### config.mk
export PLATFORM = ihp-sg13g2
export DESIGN_NAME = mario_motion
export DESIGN_NICKNAME = d
export VERILOG_FILES = /design/src/rtl/mario_pkg.sv /design/src/rtl/mario_vphys.sv /design/src/rtl/mario_motion.sv
export SDC_FILE = /design/constraint.sdc
export NUM_CORES = 1
export LEC_CHECK = 0
export BUFFER_PORTS_ARGS = -buffer_cell sg13g2_buf_2
export CORE_AREA = 22 22 132 135
export CTS_BUF_LIST = sg13g2_buf_4
export DETAILED_ROUTE_END_ITERATION = 7
export DIE_AREA = 0 0 154 157
export MAX_ROUTING_LAYER = Metal4
export PLACE_DENSITY = 0.78
export SLEW_MARGIN = 5
export SYNTH_ARGS = -nofsm -noshare
export SYNTH_HDL_FRONTEND = slang
export SYNTH_HIERARCHICAL = 1
export SYNTH_SLANG_ARGS = --single-unit
### constraint.sdc
create_clock -name clk -period 3.2 [get_ports clk]
set_clock_uncertainty 0.05 [all_clocks]
set_input_delay 0.48 -clock clk [delete_from_list [all_inputs] [get_ports clk]]
set_output_delay 0.48 -clock clk [all_outputs]
set_load 0.005 [all_outputs]
### src/rtl/mario_pkg.sv
// rtl/mario_pkg.sv - shared Mario state codes, board bounds and sprite geometry
package mario_pkg;

  typedef enum logic [2:0] {
    ST_INITIAL  = 3'b000,
    ST_FLYING   = 3'b001,
    ST_JUMPING  = 3'b010,
    ST_WALKING  = 3'b011,
    ST_STANDING = 3'b100,
    ST_DYING    = 3'b101,
    ST_CLAMPING = 3'b110
  } mario_state_t;

  localparam int SCREEN_RIGHT  = 590;
  localparam int SCREEN_BOTTOM = 430;
  localparam int SPRITE_W      = 34;
  localparam int SPRITE_H      = 36;

  localparam int X_LEFT   = 50;
  localparam int X_RIGHT  = SCREEN_RIGHT - SPRITE_W;
  localparam int Y_TOP    = 50;
  localparam int Y_GROUND = SCREEN_BOTTOM - SPRITE_H;
  localparam int X_START  = 100;

  // Saturate a widened x candidate back into the playable column range.
  function automatic logic [9:0] clamp_x(input logic signed [11:0] x);
    if (x < 12'(X_LEFT))
      return 10'(X_LEFT);
    else if (x > 12'(X_RIGHT))
      return 10'(X_RIGHT);
    else
      return x[9:0];
  endfunction

endpackage

### src/rtl/mario_vphys.sv
// rtl/mario_vphys.sv - vertical velocity/position integrator with ceiling and ground clamp
module mario_vphys
  import mario_pkg::*;
#(
  parameter int JUMP_V  = 12,
  parameter int GRAVITY = 1,
  parameter int VMAX    = 8
) (
  input  logic              clk,
  input  logic              rst_n,
  input  logic              step,
  input  logic              restore,
  input  logic              kick,
  output logic [8:0]        pos_y,
  output logic              grounded,
  output logic signed [5:0] vy_int,
  output logic              grounded_int
);

  logic signed [5:0]  vy_q;
  logic signed [5:0]  vy_eff;
  logic signed [5:0]  vy_d;
  logic [8:0]         y_q;
  logic [8:0]         y_d;
  logic               g_q;
  logic               g_d;
  logic signed [10:0] y_sum;
  logic signed [6:0]  vy_grav;

  always_comb begin
    vy_eff  = kick ? 6'(-JUMP_V) : vy_q;
    y_sum   = signed'({2'b00, y_q}) + 11'(vy_eff);
    vy_grav = 7'(vy_eff) + 7'(GRAVITY);
    y_d     = y_sum[8:0];
    vy_d    = (vy_grav > 7'(VMAX)) ? 6'(VMAX) : vy_grav[5:0];
    g_d     = 1'b0;
    if (y_sum >= 11'(Y_GROUND)) begin
      y_d  = 9'(Y_GROUND);
      vy_d = '0;
      g_d  = 1'b1;
    end else if (y_sum < 11'(Y_TOP)) begin
      // Ceiling bump kills upward speed; gravity resumes next frame.
      y_d  = 9'(Y_TOP);
      vy_d = '0;
    end
  end

  always_ff @(posedge clk or negedge rst_n) begin
    if (!rst_n) begin
      y_q  <= 9'(Y_GROUND);
      vy_q <= '0;
      g_q  <= 1'b1;
    end else if (restore) begin
      y_q  <= 9'(Y_GROUND);
      vy_q <= '0;
      g_q  <= 1'b1;
    end else if (step) begin
      y_q  <= y_d;
      vy_q <= vy_d;
      g_q  <= g_d;
    end
  end

  assign pos_y        = y_q;
  assign grounded     = g_q;
  assign vy_int       = vy_d;
  assign grounded_int = g_d;

endmodule

### src/rtl/mario_motion.sv
// rtl/mario_motion.sv - frame-stepped Mario motion/state FSM; MARIO_DOUBLE_JUMP_EN enables one air jump
module mario_motion
  import mario_pkg::*;
#(
  parameter int STEP_X       = 2,
  parameter int JUMP_V       = 12,
  parameter int GRAVITY      = 1,
  parameter int VMAX         = 8,
  parameter int DEATH_FRAMES = 32
) (
  input  logic       clk,
  input  logic       rst_n,
  input  logic       frame_tick,
  input  logic       btn_left,
  input  logic       btn_right,
  input  logic       btn_jump,
  input  logic       hit,
  output logic [9:0] posX,
  output logic [8:0] posY,
  output logic [2:0] state
);

  localparam int CW = $clog2(DEATH_FRAMES + 1);

  mario_state_t      state_q, state_d;
  logic [9:0]        x_q, x_d;
  logic [CW-1:0]     cnt_q, cnt_d;
  logic              jump_prev_q;
  logic              hit_latch_q;
  logic              step, restore, kick;
  logic              grounded, grounded_int;
  logic signed [5:0] vy_int;
  logic              jump_edge, hit_eff, left_only, right_only;
  logic signed [11:0] x_wide, x_step;
  logic              air_jump_ok;
  logic              air_jump_used;
  logic              air_rearm;

  mario_vphys #(
    .JUMP_V  (JUMP_V),
    .GRAVITY (GRAVITY),
    .VMAX    (VMAX)
  ) u_vphys (
    .clk          (clk),
    .rst_n        (rst_n),
    .step         (step),
    .restore      (restore),
    .kick         (kick),
    .pos_y        (posY),
    .grounded     (grounded),
    .vy_int       (vy_int),
    .grounded_int (grounded_int)
  );

  assign jump_edge  = btn_jump & ~jump_prev_q;
  assign hit_eff    = hit | hit_latch_q;
  assign left_only  = btn_left & ~btn_right;
  assign right_only = btn_right & ~btn_left;
  assign x_wide     = signed'({2'b00, x_q});
  assign x_step     = 12'(STEP_X);

`ifdef MARIO_DOUBLE_JUMP_EN
  logic air_avail_q;

  assign air_jump_ok = air_avail_q;

  always_ff @(posedge clk or negedge rst_n) begin
    if (!rst_n)
      air_avail_q <= 1'b1;
    else if (air_rearm)
      air_avail_q <= 1'b1;
    else if (air_jump_used)
      air_avail_q <= 1'b0;
  end
`else
  assign air_jump_ok = 1'b0;
`endif

  always_comb begin
    state_d       = state_q;
    x_d           = x_q;
    cnt_d         = cnt_q;
    step          = 1'b0;
    restore       = 1'b0;
    kick          = 1'b0;
    air_jump_used = 1'b0;
    air_rearm     = 1'b0;
    if (frame_tick) begin
      unique case (state_q)
        ST_INITIAL: begin
          if (btn_left | btn_right | btn_jump)
            state_d = ST_STANDING;
        end
        ST_DYING: begin
          if (cnt_q == CW'(DEATH_FRAMES - 1)) begin
            state_d   = ST_INITIAL;
            x_d       = 10'(X_START);
            cnt_d     = '0;
            restore   = 1'b1;
            air_rearm = 1'b1;
          end else begin
            cnt_d = cnt_q + 1'b1;
          end
        end
        default: begin
          if (hit_eff) begin
            // Freeze in place; hit outranks any move or jump this frame.
            state_d = ST_DYING;
            cnt_d   = '0;
          end else begin
            if (left_only)
              x_d = clamp_x(x_wide - x_step);
            else if (right_only)
              x_d = clamp_x(x_wide + x_step);
            step = 1'b1;
            if (jump_edge && grounded) begin
              kick = 1'b1;
            end else if (jump_edge && air_jump_ok) begin
              kick          = 1'b1;
              air_jump_used = 1'b1;
            end
            if (grounded_int) begin
              air_rearm = 1'b1;
              if ((left_only && x_d == 10'(X_LEFT)) || (right_only && x_d == 10'(X_RIGHT)))
                state_d = ST_CLAMPING;
              else if (left_only || right_only)
                state_d = ST_WALKING;
              else
                state_d = ST_STANDING;
            end else begin
              state_d = (vy_int < 0) ? ST_JUMPING : ST_FLYING;
            end
          end
        end
      endcase
    end
  end

  always_ff @(posedge clk or negedge rst_n) begin
    if (!rst_n) begin
      state_q     <= ST_INITIAL;
      x_q         <= 10'(X_START);
      cnt_q       <= '0;
      jump_prev_q <= 1'b0;
    end else if (frame_tick) begin
      state_q     <= state_d;
      x_q         <= x_d;
      cnt_q       <= cnt_d;
      jump_prev_q <= btn_jump;
    end
  end

  // Contact can arrive on any cycle; hold it until the frame that consumes it.
  always_ff @(posedge clk or negedge rst_n) begin
    if (!rst_n)
      hit_latch_q <= 1'b0;
    else if (frame_tick)
      hit_latch_q <= 1'b0;
    else if (hit)
      hit_latch_q <= 1'b1;
  end

  assign posX  = x_q;
  assign state = state_q;

endmodule

==> results by group <==
Route
  • Iteration-0 DRC Markers: 293
  • Metal4 wire length: 551 um
  • Drt first pass iters: 4
  • Drt drc: 0
  • DRT Metal2 WL: 6785 um
  • DR vias: 3959
  • Routed Wire Length: 13610 um
  • Wirelength per Cell: 23.72 um
  • Antenna viol nets, final: 0
  • Metal3 WL post-DR: 6277 um
  • Via-to-Cell Ratio: 6.897

Worst setup path
  • Critical path startpoint: state[2]
  • Levels on crit path: 17
  • CP top delay family: compound AO/OA/AOI/OAI gates
  • Critical path buffer and inverter count: 4
  • Crit-path slowest cell: dfrbpq_1
  • Reg2Reg Depth: 17
  • CP cell instances: xor2_1 -> or2_1 -> nand3_1 -> nor3_1 -> buf_2 -> buf_1 -> o21ai_1 -> a22oi_1 -> or2_1 -> nand4_1 -> a221oi_1 -> o21ai_1 -> a221oi_1 -> buf_2 -> buf_1 -> nand4_1 -> a21oi_1
  • Setup Crit Path Kind: register to register
  • Critical path capture point type: register
  • CP peak stage delay: 0.26 ns
  • R2r startpoint: state[2]
  • CP Max Fanout: 8
  • Worst path arrival time: 2.98 ns
  • Critical Path Source Type: register
  • Critical Path RT: 3.25 ns

Layout
  • Layout Cells excl Fill: 574
  • Nets: 580
  • N_diodes: 0
  • P&R area growth vs syn: 6.222%
  • Layout cell share with drive strength beyond 1: 8.362%
  • Final Core Density: 56.81%
  • Fill cells: 730

GRT
  • Vias in the first global route: 3858
  • Total track usage: 11.02%
  • Residual overflow from global routing: 0
  • Antenna violations before repair: 0
  • Pin count of the biggest net entering global routing: 9
  • First-pass GRT wire length: 22890 um

Power and ir drop
  • Flop pwr share: 39.3%
  • Gate power share: 51.6%
  • Net Switching: 0.9722 mW
  • Switching portion of total power: 40.89%
  • Int Power: 1.405 mW
  • Leakage: 342.2 nW
  • Clock power frac: 9.1%
  • Maximum vdd drop: 5.196 mV
  • Pwr dens: 347.3 nW/um2

Worst hold path
  • HP Start: cnt_q[5]
  • Hold path cells: 2
  • Worst Hold Class: register to register

CTS
  • Clock tree from TritonCTS: built
  • Clock Latency Late Sink: 0.23 ns
  • CTS H-tree depth: 3
  • Hold-fix buffer count after cts: 0
  • CTS Sinks: 37
  • Max clock buf depth: 2
  • Clock buffer count from CTS: 9
  • Root Driver: buf_4
  • CTS clk-pin slew, worst paths: 0.04 ns

Timing
  • RSZ-0062 raised after global routing: no
  • Final Hold Viols: 0
  • Pins over their fanout limit: 0
  • Crit path time final: 2.929 ns
  • Highest Clock Rate: 341.4 MHz
  • Max Slew Vio Count: 0
  • Fin crit share: 91.52%
  • Setup TNS: 0 ns
  • Worst-Margin Slew: 0.3915 ns
  • Final setup viols: 0
  • Rel. slew slack: 84.38%

Synthesis
  • Syn_nets: 529
  • Avg Inst Size Synth: 12.35 um2
  • Synthesized area: 6445 um2
  • Syn Inst Count: 522
  • YS warnings: 4

Flow run
  • MaxCap Viol Count: 0

Floorplanning
  • I/O pin cnt: 29
  • Die Y: 157 um
  • Site Rows: 29
  • TAP cells: 0
  • Die area: 24180 um2
  • Core area: 12050 um2
  • Starting Density: 53.49%
  • Die width: 154 um

Run status
  • Status: finished clean

Placement
  • Port bufs: 28
  • RePlAce Congestion: 0.6328
  • Dpl hpwl: 10660 um
  • Post-placement cell count: 561
[area by class of cell]
cell class	instances	area (um2)	share of cell area [%]
clock inverters	3	16.33	0.2385
flip-flops and latches	37	1813	26.48
multi-input cells	420	4131	60.35
clock buffers	9	130.6	1.908
repair buffers	71	569.7	8.322
inverters	34	185.1	2.703
[placed cells by master (no fill, tap or decap), drive strengths merged]
master  instances
buf            80
nand2          60
o21ai          54
a21oi          51
nor2           39
inv            37
dfrbpq         37
nand3          27
nand2b         27
a221oi         22
and2           18
nand4          18
a21o           18
nor3           15
nor2b          10
xnor2          10
a22oi           9
nand3b          8
nor4            8
and4            6
or2             5
and3            5
xor2            3
mux2            3
or4             2
or3             2
[repair_timing]
| item | in CTS | in global routing |
|---|---|---|
| setup buffers | 0 | 1 |
| setup endpoints to repair | 0 | 3 |
| gates resized for setup | 0 | 1 |
[routing by layer]
layer	GRT usage (%)	vias to the layer above	share of wire [%]
Metal1	-	1995	-
Metal2	20.12	1857	50
Metal3	12.21	107	46
Metal4	0.3125	0	4.0
Metal5	-	-	0
[path summary, 6_finish.rpt]
kind | to | slack (ns)
worst max-delay path | u_vphys/vy_q[0] | 0.27
worst min-delay path | cnt_q[5] | 0.24
worst max register to register | u_vphys/vy_q[0] | 0.27
worst min register to register | cnt_q[5] | 0.24
max in group asynchronous | u_vphys/pos_y[8] | 2.13
min in group asynchronous | u_vphys/vy_q[5] | 0.44
[worst register-to-register path: stages (launching register included)]
cell	delay, ns
dfrbpq_1	0.26
xor2_1	0.16
or2_1	0.11
nand3_1	0.10
nor3_1	0.12
buf_2	0.14
buf_1	0.17
o21ai_1	0.12
a22oi_1	0.25
or2_1	0.18
nand4_1	0.12
a221oi_1	0.19
o21ai_1	0.18
a221oi_1	0.18
buf_2	0.13
buf_1	0.15
nand4_1	0.14
a21oi_1	0.08
[flip-flops by register name, summed over array words and instances, names as in the netlist]
name / cells
posX: 10
u_vphys/pos_y: 9
cnt_q: 6
u_vphys/vy_q: 6
state: 3
hit_latch_q: 1
jump_prev_q: 1
u_vphys/grounded: 1
[stage by stage]
| stage | total power, mW | cell area (um2) | hold slack [ns] | setup WS [ns] |
|---|---|---|---|---|
| after floorplan | 1.871 | 6445 | 0.2076 | 0.3471 |
| after global placement | 2.110 | 6684 | 0.2194 | 0.2474 |
| after detailed placement | 2.139 | 6684 | 0.2255 | 0.1216 |
| after CTS | 2.358 | 6831 | 0.2378 | 0.2496 |
| after global routing | 2.553 | 6846 | 0.2582 | 0.04005 |
| final | 2.378 | 6846 | 0.2395 | 0.2713 |
[power by group through the flow]
| stage | sequential (mW) | clock, mW | combinational (mW) |
|---|---|---|---|
| final | 0.933 | 0.216 | 1.23 |
| after global routing | 0.948 | 0.238 | 1.37 |
| after CTS | 0.932 | 0.219 | 1.21 |
| after detailed placement | 0.939 | 0 | 1.20 |
| after global placement | 0.935 | 0 | 1.17 |
| after floorplan | 0.903 | 0 | 0.969 |
Note: power is estimated with default switching activity, not from simulation.
